[config.mk]
export PLATFORM = asap7
export DESIGN_NAME = midi_uart_rx
export DESIGN_NICKNAME = d
export VERILOG_FILES = /design/src/rtl/midi_pkg.sv /design/src/rtl/sync_2ff.sv /design/src/rtl/midi_uart_rx.sv
export SDC_FILE = /design/constraint.sdc
export NUM_CORES = 1
export LEC_CHECK = 0
export CORE_ASPECT_RATIO = 1.2
export CORE_MARGIN = 3
export CORE_UTILIZATION = 60
export CORNER = BC
export CTS_BUF_LIST = BUFx4_ASAP7_75t_R BUFx8_ASAP7_75t_R
export DETAILED_ROUTE_END_ITERATION = 10
export DONT_BUFFER_PORTS = 1
export PLACE_DENSITY = 0.78
export SETUP_SLACK_MARGIN = 40.0
export SKIP_LAST_GASP = 1
export SYNTH_ARGS = -nofsm -noshare
export SYNTH_HDL_FRONTEND = slang
export SYNTH_HIERARCHICAL = 1
export SYNTH_MINIMUM_KEEP_SIZE = 0
export SYNTH_SLANG_ARGS = --single-unit
[constraint.sdc]
# times in ps, capacitances in fF
create_clock -name clk -period 554 [get_ports clk]
set_clock_uncertainty 5 [all_clocks]
set_input_delay 0 -clock clk [delete_from_list [all_inputs] [get_ports clk]]
set_output_delay 0 -clock clk [all_outputs]
set_load 1 [all_outputs]
[src/rtl/midi_pkg.sv]
// Shared MIDI receive definitions: FSM state encoding and protocol constants.
// Imported by midi_uart_rx and by the future TX path.
package midi_pkg;

    typedef enum logic [2:0] {
        IDLE,
        START,
        DATA,
        STOP,
        WAIT_IDLE
    } rx_state_t;

    localparam int MIDI_BAUD       = 31250;
    localparam int MIDI_FRAME_BITS = 10;

endpackage

[src/rtl/sync_2ff.sv]
// Generic two-flop synchroniser for a single asynchronous input bit.
// Ports: clk, rst_n (async active-low), d_i (async in), q_o (synchronised out).
module sync_2ff #(
    parameter logic RST_VAL = 1'b0
) (
    input  logic clk,
    input  logic rst_n,
    input  logic d_i,
    output logic q_o
);

    logic meta_q;
    logic sync_q;

    always_ff @(posedge clk or negedge rst_n) begin
        if (!rst_n) begin
            meta_q <= RST_VAL;
            sync_q <= RST_VAL;
        end else begin
            meta_q <= d_i;
            sync_q <= meta_q;
        end
    end

    assign q_o = sync_q;

endmodule

[src/rtl/midi_uart_rx.sv]
// MIDI 8N1 serial receiver with a one-byte holding register read by busmaster.
// Ports: clk, reset (async active-low), rx (serial in), bus_rd (read strobe),
//        clr_err (clear sticky flags), data_o/data_oe (bus drive), irq,
//        frame_err, overrun (sticky status).
module midi_uart_rx
    import midi_pkg::*;
#(
    parameter int CLKS_PER_BIT = 32
) (
    input  logic       clk,
    input  logic       reset,
    input  logic       rx,
    input  logic       bus_rd,
    input  logic       clr_err,
    output logic [7:0] data_o,
    output logic       data_oe,
    output logic       irq,
    output logic       frame_err,
    output logic       overrun
);

    localparam int TW = $clog2(CLKS_PER_BIT);
    localparam logic [TW-1:0] T_FULL = TW'(CLKS_PER_BIT - 1);
    localparam logic [TW-1:0] T_HALF = TW'(CLKS_PER_BIT / 2 - 1);

    rx_state_t     state_q, state_d;
    logic [TW-1:0] timer_q, timer_d;
    logic [2:0]    idx_q, idx_d;
    logic [7:0]    shift_q, shift_d;
    logic [7:0]    hold_q, hold_d;
    logic          irq_q, irq_d;
    logic          ferr_q, ferr_d;
    logic          ovr_q, ovr_d;
    logic          commit_q, commit_d;
    logic          ferr_set;
    logic          ovr_set;
    logic          rx_s;

    sync_2ff #(
        .RST_VAL(1'b1)
    ) u_sync (
        .clk  (clk),
        .rst_n(reset),
        .d_i  (rx),
        .q_o  (rx_s)
    );

    // Frame deserialiser
    always_comb begin
        state_d  = state_q;
        timer_d  = timer_q;
        idx_d    = idx_q;
        shift_d  = shift_q;
        commit_d = 1'b0;
        ferr_set = 1'b0;
        unique case (state_q)
            IDLE: begin
                if (!rx_s) begin
                    state_d = START;
                    timer_d = '0;
                end
            end
            START: begin
                if (timer_q == T_HALF) begin
                    timer_d = '0;
                    idx_d   = 3'd0;
                    state_d = rx_s ? IDLE : DATA;
                end else begin
                    timer_d = timer_q + 1'b1;
                end
            end
            DATA: begin
                if (timer_q == T_FULL) begin
                    timer_d = '0;
                    shift_d = {rx_s, shift_q[7:1]};
                    if (idx_q == 3'd7) begin
                        state_d = STOP;
                    end else begin
                        idx_d = idx_q + 3'd1;
                    end
                end else begin
                    timer_d = timer_q + 1'b1;
                end
            end
            STOP: begin
                if (timer_q == T_FULL) begin
                    timer_d = '0;
                    if (rx_s) begin
                        commit_d = 1'b1;
                        state_d  = IDLE;
                    end else begin
                        ferr_set = 1'b1;
                        state_d  = WAIT_IDLE;
                    end
                end else begin
                    timer_d = timer_q + 1'b1;
                end
            end
            WAIT_IDLE: begin
                if (rx_s) begin
                    state_d = IDLE;
                end
            end
            default: state_d = IDLE;
        endcase
    end

    // Holding register; a read coinciding with a commit hands over the
    // old byte on the bus while the new byte replaces it.
    always_comb begin
        hold_d  = hold_q;
        irq_d   = irq_q;
        ovr_set = 1'b0;
        if (commit_q) begin
            if (!irq_q) begin
                hold_d = shift_q;
                irq_d  = 1'b1;
            end else if (bus_rd) begin
                hold_d = shift_q;
            end else begin
                ovr_set = 1'b1;
            end
        end else if (bus_rd) begin
            irq_d = 1'b0;
        end
        ferr_d = clr_err ? 1'b0 : (ferr_q | ferr_set);
        ovr_d  = clr_err ? 1'b0 : (ovr_q | ovr_set);
    end

    always_ff @(posedge clk or negedge reset) begin
        if (!reset) begin
            state_q  <= IDLE;
            timer_q  <= '0;
            idx_q    <= 3'd0;
            shift_q  <= 8'h00;
            hold_q   <= 8'h00;
            irq_q    <= 1'b0;
            ferr_q   <= 1'b0;
            ovr_q    <= 1'b0;
            commit_q <= 1'b0;
        end else begin
            state_q  <= state_d;
            timer_q  <= timer_d;
            idx_q    <= idx_d;
            shift_q  <= shift_d;
            hold_q   <= hold_d;
            irq_q    <= irq_d;
            ferr_q   <= ferr_d;
            ovr_q    <= ovr_d;
            commit_q <= commit_d;
        end
    end

    // Bus strobe is ignored while held in reset.
    assign data_oe   = bus_rd & reset;
    assign data_o    = data_oe ? hold_q : 8'h00;
    assign irq       = irq_q;
    assign frame_err = ferr_q;
    assign overrun   = ovr_q;

endmodule

; ---- Yosys cells after proc, flatten, opt, wreduce, memory -nomap -nowiden
; Cells that the tools add are included.
[totals]
register_bits = 33
latch_bits = 0
ram_bits = 0
romBits = 0
input_bits = 5
output_inout_bits = 12
n_memories = 0
[op_classes]
addsub = 2
multipliers = 0
div_mod_pow = 0
n_lt_le_gt_ge = 0
n_eq_ne = 15
shift = 0
n_mux = 33
bitwise = 3
n_reduce_logical = 10
[op_table]
columns = op, count
row1 = $mux 3, 10
row2 = $mux 8, 3
row3 = $mux 5, 3
row4 = $pmux 3 s5, 1
row5 = $pmux 5 s3, 1
row6 = $ne 2x2->1 const B, 7
row7 = $mux 1, 13
row8 = $eq 3x2->1 const B, 2
row9 = $eq 3x3->1 const B, 2
row10 = $pmux 3 s2, 1
row11 = $reduce_and 2->1, 3
row12 = $reduce_and 6->1, 1
row13 = $add 5x1->5 const B, 1
row14 = $eq 5x4->1 const B, 1
row15 = $eq 5x5->1 const B, 1
row16 = $reduce_and 4->1, 1
row17 = $reduce_bool 2->1, 2
row18 = $add 3x1->3 const B, 1
row19 = $eq 3x1->1 const B, 1
row20 = $logic_not 3->1, 1
row21 = $reduce_bool 3->1, 1
row22 = $mux 2, 1
row23 = $ne 2x1->1 const B, 1
row24 = $or 1x1->1, 2
row25 = 2 further kinds, 2

; ---- Logic depth before layout (Yosys ltp)
; Gate-level depths: netlist (run 1).
[depth]
ltp_word = 5
mapped_depth = 6
mapped_depth_nobuf = 5

; ---- Cells and area by module
; The synthesis (run 1) kept the hierarchy.
[modules_own_cells]
columns = mod, n_inst, cells_each, area_per_inst_um2
row1 = midi_uart_rx, 1, 159, 23.605
row2 = sync_2ff, 1, 5, 0.948

; ---- Worst setup path before layout (run 1)
; Ideal clock, no wire load.
[synth_timing]
path_type = reg-to-reg
from = register timer_q[2]
to = register state_q[0]
setup_time_ps = 14.6
arrival_ps = 166.2
required_ps = 534.4
slack_ps = 368.1
stages_incl_launch_ff = 6
synth_period_minus_slack_ps = 185.9
cell_sequence = DFFASRHQNx1 -> OR5x1 -> AND4x2 -> AOI221x1 -> AND4x1 -> AO21x2
[synth_between]
elab_chain_cells = 3
[synth_lines]
columns = item, line
row1 = start: declaration, midi_uart_rx.sv:27  ; logic [TW-1:0] timer_q, timer_d;
row2 = start signal: assignment, midi_uart_rx.sv:143  ; timer_q <= timer_d;
row3 = $eq 5x5->1 or $eq 5x4->1 (tied branches), "midi_uart_rx.sv:73, midi_uart_rx.sv:86, midi_uart_rx.sv:64"
row4 = $ne 2x2->1 (no source line), --
row5 = $reduce_and 6->1 (no source line) *, --
row6 = end signal: assignment, midi_uart_rx.sv:142  ; state_q <= state_d;
row7 = end: declaration, midi_uart_rx.sv:26  ; rx_state_t state_q, state_d;
; Mark *: on every way between the ends. The rest lies on a longest branch, timed or not.
; A chain may end at the register's enable or synchronous reset.

; ---- Worst setup path after layout (run 1)
[layout_timing]
from = register state_q[2]
to = register state_q[0]
[layout_between]
elab_chain_cells = 3
[layout_lines]
columns = item, line
row1 = $eq 3x3->1 (tied with other cells), midi_uart_rx.sv:56  ; unique case (state_q)
row2 = $ne 2x1->1 (no source line) or $ne 2x2->1 (tied branches), --
row3 = $reduce_and 6->1 (no source line), --
; Several ways; a longest one is shown, not always the timed one.

==> results of run 1 <==
==> worst min path at each step <==
stage,startpoint,to,slack (ps),depth (start not counted)
6_report,reset,u_sync/meta_q,4,6
5_1_grt,reset,u_sync/meta_q,6,6
4_1_cts,reset,u_sync/meta_q,3,6
3_5_place_dp,reset,hold_q[1],-21,0
3_3_place_gp,reset,hold_q[0],-21,0
2_1_floorplan,reset,u_sync/meta_q,-31,0
==> state kept, by name, summed over array words and instances (netlist names), 3 cells and up <==
register / flops
hold_q: 8
shift_q: 8
state_q: 3
timer_q: 5
idx_q: 3
==> per-layer routing <==
layer  up-vias  GRT usage, %  share of wire, %
M7           -             0                 0
M4          13          1.24               6.5
M3          64          7.86                53
M1         627             -                 -
M6           0             0                 0
M5           0          1.46               4.0
M2         855          7.32                36
==> cells by family after synthesis <==
kind of cell / count (synthesis) / share of synthesized area [%]
xor gates and xnor gates: 1 / 0.653
other: 2 / 0.356
AOI/OAI and AO/OA: 40 / 18.4
and+or+nand+nor: 64 / 23.9
buffers and inverters: 24 / 5.70
DFF: 33 / 51.0
==> where the power goes <==
part / switching, mW / total, mW / internal, mW
Sequential: 0.0215 / 0.104 / 0.0822
Combinational: 0.0435 / 0.0860 / 0.0425
Clock: 0.0301 / 0.0571 / 0.0270
==> area by class of cell <==
class,instances,area share (%)
Inverter,18,2.94
Multi-Input combinational cell,105,36.0
Tie cell,33,4.93
Sequential cell,33,42.7
Tap cell,50,4.98
Clock inverter,2,0.398
Clock buffer,6,2.09
Timing Repair Buffer,24,5.97
==> per-stage QoR <==
step | setup WS [ps] | hold WS (ps) | utilization [%] | instances
6_report | 342 | 4.32 | 75.1 | 271
5_1_grt | 339 | 6.35 | 75.1 | 271
4_1_cts | 345 | 3.31 | 75.1 | 271
3_5_place_dp | 347 | -20.8 | 68.8 | 239
3_3_place_gp | 349 | -20.7 | 68.8 | 239
2_1_floorplan | 368 | -30.8 | - | 195
==> Yosys cell counts (all sizes together) <==
| master | instances | area share, % |
|---|---|---|
| DFFASRHQN | 33 | 51 |
| AOI21 | 19 | 9.0 |
| AND2 | 18 | 6.4 |
| INV | 18 | 3.5 |
| NOR2 | 16 | 5.7 |
| OR3 | 8 | 3.0 |
| AO21 | 7 | 2.6 |
| NAND2 | 7 | 2.5 |
| BUF | 6 | 2.2 |
| OA21 | 5 | 2.1 |
| AND4 | 4 | 1.7 |
| OR4 | 4 | 1.8 |
| AND3 | 3 | 1.1 |
| AO32 | 3 | 1.4 |
| OAI21 | 3 | 1.4 |
| AO22 | 2 | 1.1 |
| OR2 | 2 | 0.71 |
| TIEHI | 2 | 0.36 |
| AND5 | 1 | 0.48 |
| AOI221 | 1 | 0.83 |
| OR5 | 1 | 0.48 |
| XNOR2 | 1 | 0.65 |
==> worst max-delay path, cell delays in order, from the launching register on <==
cell and delay [ps]:
DFFASRHQNx1 69, INVx1 30, OR3x1 31, AO32x1 30
NAND2x1 14, AO21x2 18
==> what timing repair did <==
| item | 4_1_cts | 5_1_grt |
|---|---|---|
| hold endpoints to repair | 45 | 0 |
| gates resized for setup | 0 | 0 |
| endpoints found under the setup margin | 0 | 0 |
| hold buffers | 24 | 0 |
==> impl_metrics.csv, run 1 <==
group,metric,value,unit
synth,ys_warn_count,33,
clock_network,cts_max_path_buffers,2,
finish,mostFrequentLayoutCells,"DFFASRHQNx1 (33), TIEHIx1 (33), BUFx2 (24)",
floorplanning,io_pins,17,
floorplanning,initial_utilization,63.0,%
drt,dr_wl_m4,28,um
sta,rsz0062_at_grt,"no",
place,place_area,26.8,um2
floorplanning,placementRows,25,
global_route,grt_pass1_wl,740,um
finish,area_delta_synth_final,19.4,%
worst_setup_path,r2r_setup_slack,342,ps
sta,slew_violations,0,
worst_setup_path,endpoint_kind,"flip-flop",
drt,drtIter0Drc,31,
global_route,overflow,0,
worst_setup_path,critPathCapture,"state_q[0]",
sta,fin_crit,212,ps
sta,hold_viol,0,
drt,wire_per_inst,1.58,um
drt,routed_wl,429,um
clock_network,cts_setup_buffers,0,
sta,fin_tns_setup,0,ps
synth,synth.distinct_cells,30,
synth,syn_area,24.6,um2
global_route,first_global_vias,1558,
worst_setup_path,crit_required,576,ps
hold_path,hp-class,"in2async",
finish,final_area,29.3,um2
power_and_ir_drop,power.density,8430,mW/mm2
synth,syn_avg_cell_area,0.150,um2
floorplanning,dieArea,154,um2
finish,diodes,0,
drt,vias_per_cell,5.75,
sta,worstMarginPinSlew,101,ps
clock_network,ctsHtreeMaxLevel,2,
power_and_ir_drop,p_leak,14.1,nW
clock_network,cts_tree,"built",
worst_setup_path,r2r-start,"state_q[2]",
finish,finalNetCount,225,
sta,period_share,38.2,%
finish,drive_above_1_share,30.3,%
power_and_ir_drop,vdd_drop_max,3190,uV
place,place.gp.congestion,0.507,
worst_setup_path,crit_start,"state_q[2]",
finish,register_area,12.5,um2
worst_setup_path,path_max_fanout,11,
drt,wl_m2,156,um
synth,synth_cells,164,
clock_network,cts.sinks,33,
drt,wl_m3,227,um
worst_setup_path,arrival,234,ps
run_status,status,"finished clean",
floorplanning,die_y,13.0,um
finish,multi_input_area,10.6,um2
drt,num_vias,1559,
clock_network,clkLatencyLatePin,41,ps
worst_setup_path,worst_r2r_path_depth,5,
clock_network,clk_pin_slew,16,ps
worst_setup_path,r2r_end,"state_q[0]",
run,max-cap-violations,0,
clock_network,root_buffer,"BUFx4",
floorplanning,core_area,39.0,um2
global_route,grt_max_degree,33,
sta,fmax,4730,MHz
worst_setup_path,start_kind,"flip-flop",
clock_network,cts_made_buffers,5,
place,numPortBuffers,0,
place,hpwl,304,um
worst_setup_path,critical_path_class,"reg2reg",
sta,slew-limit-headroom,68.4,%
synth,ys_seq_area_share,51.0,%
global_route,grt_usage,3.70,%
floorplanning,dieWidth,11.8,um
drt,drtAntennaViolNets,0,
sta,setup_viol,0,
finish,fill_cells,191,
synth,ys_ff_latch,33,
power_and_ir_drop,totalPowerFinal,247,uW
drt,first_pass_iters,2,
drt,drc_errors,0,
Power figures use the tool's default switching activity.
==> inputs of run 2 (changes only) <==
CORE_UTILIZATION = 58   (was 60)
PLACE_DENSITY = 0.79   (was 0.78)
clock period = 170 ps   (was 554 ps; I/O delays follow)
==> impl_metrics.csv, run 2 (synthesized netlist as in run 1, its figures left out) <==
group,metric,value,unit
finish,final_area,34.7,um2
place,hpwl,334,um
finish,instances_no_fill,316,
global_route,first_global_vias,1776,
floorplanning,dieArea,157,um2
drt,drtAntennaViolNets,0,
place,place_area,29.2,um2
global_route,grt_usage,3.99,%
drt,drc_errors,0,
power_and_ir_drop,vdd_drop_max,16900,uV
sta,slew-limit-headroom,67.6,%
finish,reg_top3,"hold_q (8), shift_q (8), timer_q (5)",
drt,first_pass_iters,3,
hold_path,hp-class,"in2async",
drt,num_vias,1829,
finish,drive_above_1_share,45.1,%
sta,period_share,108,%
global_route,grt_max_degree,33,
sta,worst_slack,-13.3,ps
finish,fill_cells,135,
worst_setup_path,cp_slowest_cell,"DFFASRHQNx1",
drt,vias_per_cell,5.79,
sta,fmax,5460,MHz
worst_setup_path,critical_path_class,"reg2reg",
power_and_ir_drop,power.density,29800,mW/mm2
run,max-cap-violations,0,
drt,wl_m3,279,um
power_and_ir_drop,totalPowerFinal,1.03,mW
clock_network,clkLatencyLatePin,41,ps
sta,fin_tns_setup,-136,ps
clock_network,cts_max_path_buffers,2,
place,place.gp.congestion,0.516,
finish,final_util,87.4,%
clock_network,root_buffer,"BUFx4",
worst_setup_path,path_max_fanout,3,
sta,worstMarginPinSlew,104,ps
sta,rsz0062_at_grt,"yes",
worst_setup_path,max_stage_delay,47,ps
worst_setup_path,critPathBufInv,2,
run_status,status,"finished, violations left",
sta,setup_viol,16,
finish,multi_input_area,11.6,um2
finish,final_common_cell,"BUFx3",
floorplanning,placementRows,25,
floorplanning,io_pins,17,
sta,slew_violations,0,
drt,wl_m2,169,um
run_status,failed_checks,"negative setup slack",
worst_setup_path,crit_required,193,ps
clock_network,ctsHtreeMaxLevel,2,
global_route,grt_pass1_wl,828,um
place,numPortBuffers,0,
clock_network,cts.sinks,33,
clock_network,cts_tree,"built",
power_and_ir_drop,p_leak,21.5,nW
worst_setup_path,arrival,206,ps
place,dp_slack,-13.3,ps
place,dp_cells,263,
worst_setup_path,endpoint_kind,"flip-flop",
worst_setup_path,critical-path-top-delay-family,"simple AND/OR/NAND/NOR gates",
sta,hold_ws,2.64,ps
floorplanning,core_area,39.7,um2
sta,hold_viol,0,
finish,register_area,12.5,um2
floorplanning,dieWidth,11.9,um
worst_setup_path,crit_chain,"BUFx3 > OR4x2 > INVx2 > AO32x1 > AND4x1 > AO21x2",
drt,routed_wl,509,um
drt,drtIter0Drc,39,
worst_setup_path,start_kind,"flip-flop",
finish,diodes,0,
drt,dr_wl_m4,44,um
clock_network,cts_made_buffers,5,
floorplanning,initial_utilization,61.8,%
finish,area_delta_synth_final,41.4,%
clock_network,clk_pin_slew,15,ps
drt,highest_layer,"M5",
sta,fin_crit,183,ps
floorplanning,die_y,13.1,um
global_route,overflow,0,
finish,finalNetCount,270,
finish,mostFrequentLayoutCells,"BUFx3 (39), DFFASRHQNx1 (33), TIEHIx1 (33)",
drt,wire_per_inst,1.61,um
==> run 2: cell count changes in the layout (fill, tap and decap cells not counted), moves of 2 or more <==
| cell | before | now |
|---|---|---|
| AND2x4 | 0 | 13 |
| AND2x2 | 18 | 5 |
| NAND2x1 | 7 | 4 |
| INVx1 | 15 | 13 |
| BUFx3 | 0 | 39 |
| NAND2x2 | 0 | 3 |
| BUFx6f | 0 | 6 |
==> run 2: final cells by class <==
type | count | share of cell area [%]
tie | 33 | 4.16
timing repair buffer | 69 | 17.5
tap | 50 | 4.20
clock inverter | 2 | 0.336
clock buffer | 6 | 1.76
multi-input combinational | 105 | 33.3
sequential | 33 | 36.0
inverter | 18 | 2.65
==> run 2: path summary, 6_finish.rpt <==
path	end	cells past startpoint	slack, ps	start
worst max-delay path	state_q[0]	6	-13	timer_q[1]
worst min-delay path	u_sync/q_o	6	3	reset
worst max register to register	state_q[0]	6	-13	timer_q[1]
worst min register to register	u_sync/q_o	1	30	u_sync/meta_q
max in group asynchronous	u_sync/meta_q	6	87	reset
min in group clk	overrun	6	6	clr_err
==> run 2: report_power, final <==
| part | switching, mW | internal [mW] |
|---|---|---|
| Clock | 0.0975 | 0.0879 |
| Combinational | 0.243 | 0.309 |
| Sequential | 0.0293 | 0.268 |
==> run 2: repair_timing <==
action,in CTS,in global routing
hold buffers,23,0
setup endpoints to repair,29,29
gates resized for setup,18,10
hold endpoints to repair,45,0
cloned,1,0
setup buffers,14,7
pin swaps,17,14
==> run 2: worst reg2reg max path: cells and delay by family, from the launching register on <==
kind	cells	stage delay (ps)
AND/OR/NAND/NOR	2	55
buffers and inverters	2	27
AO/OA/AOI/OAI	2	37
flip-flops	1	47
==> run 2: routing by layer <==
layer	track usage (%)	vias up
M5	1.13	0
M6	0	0
M2	8.11	1007
M3	8.70	94
M7	0	-
M1	-	717
M4	1.17	11
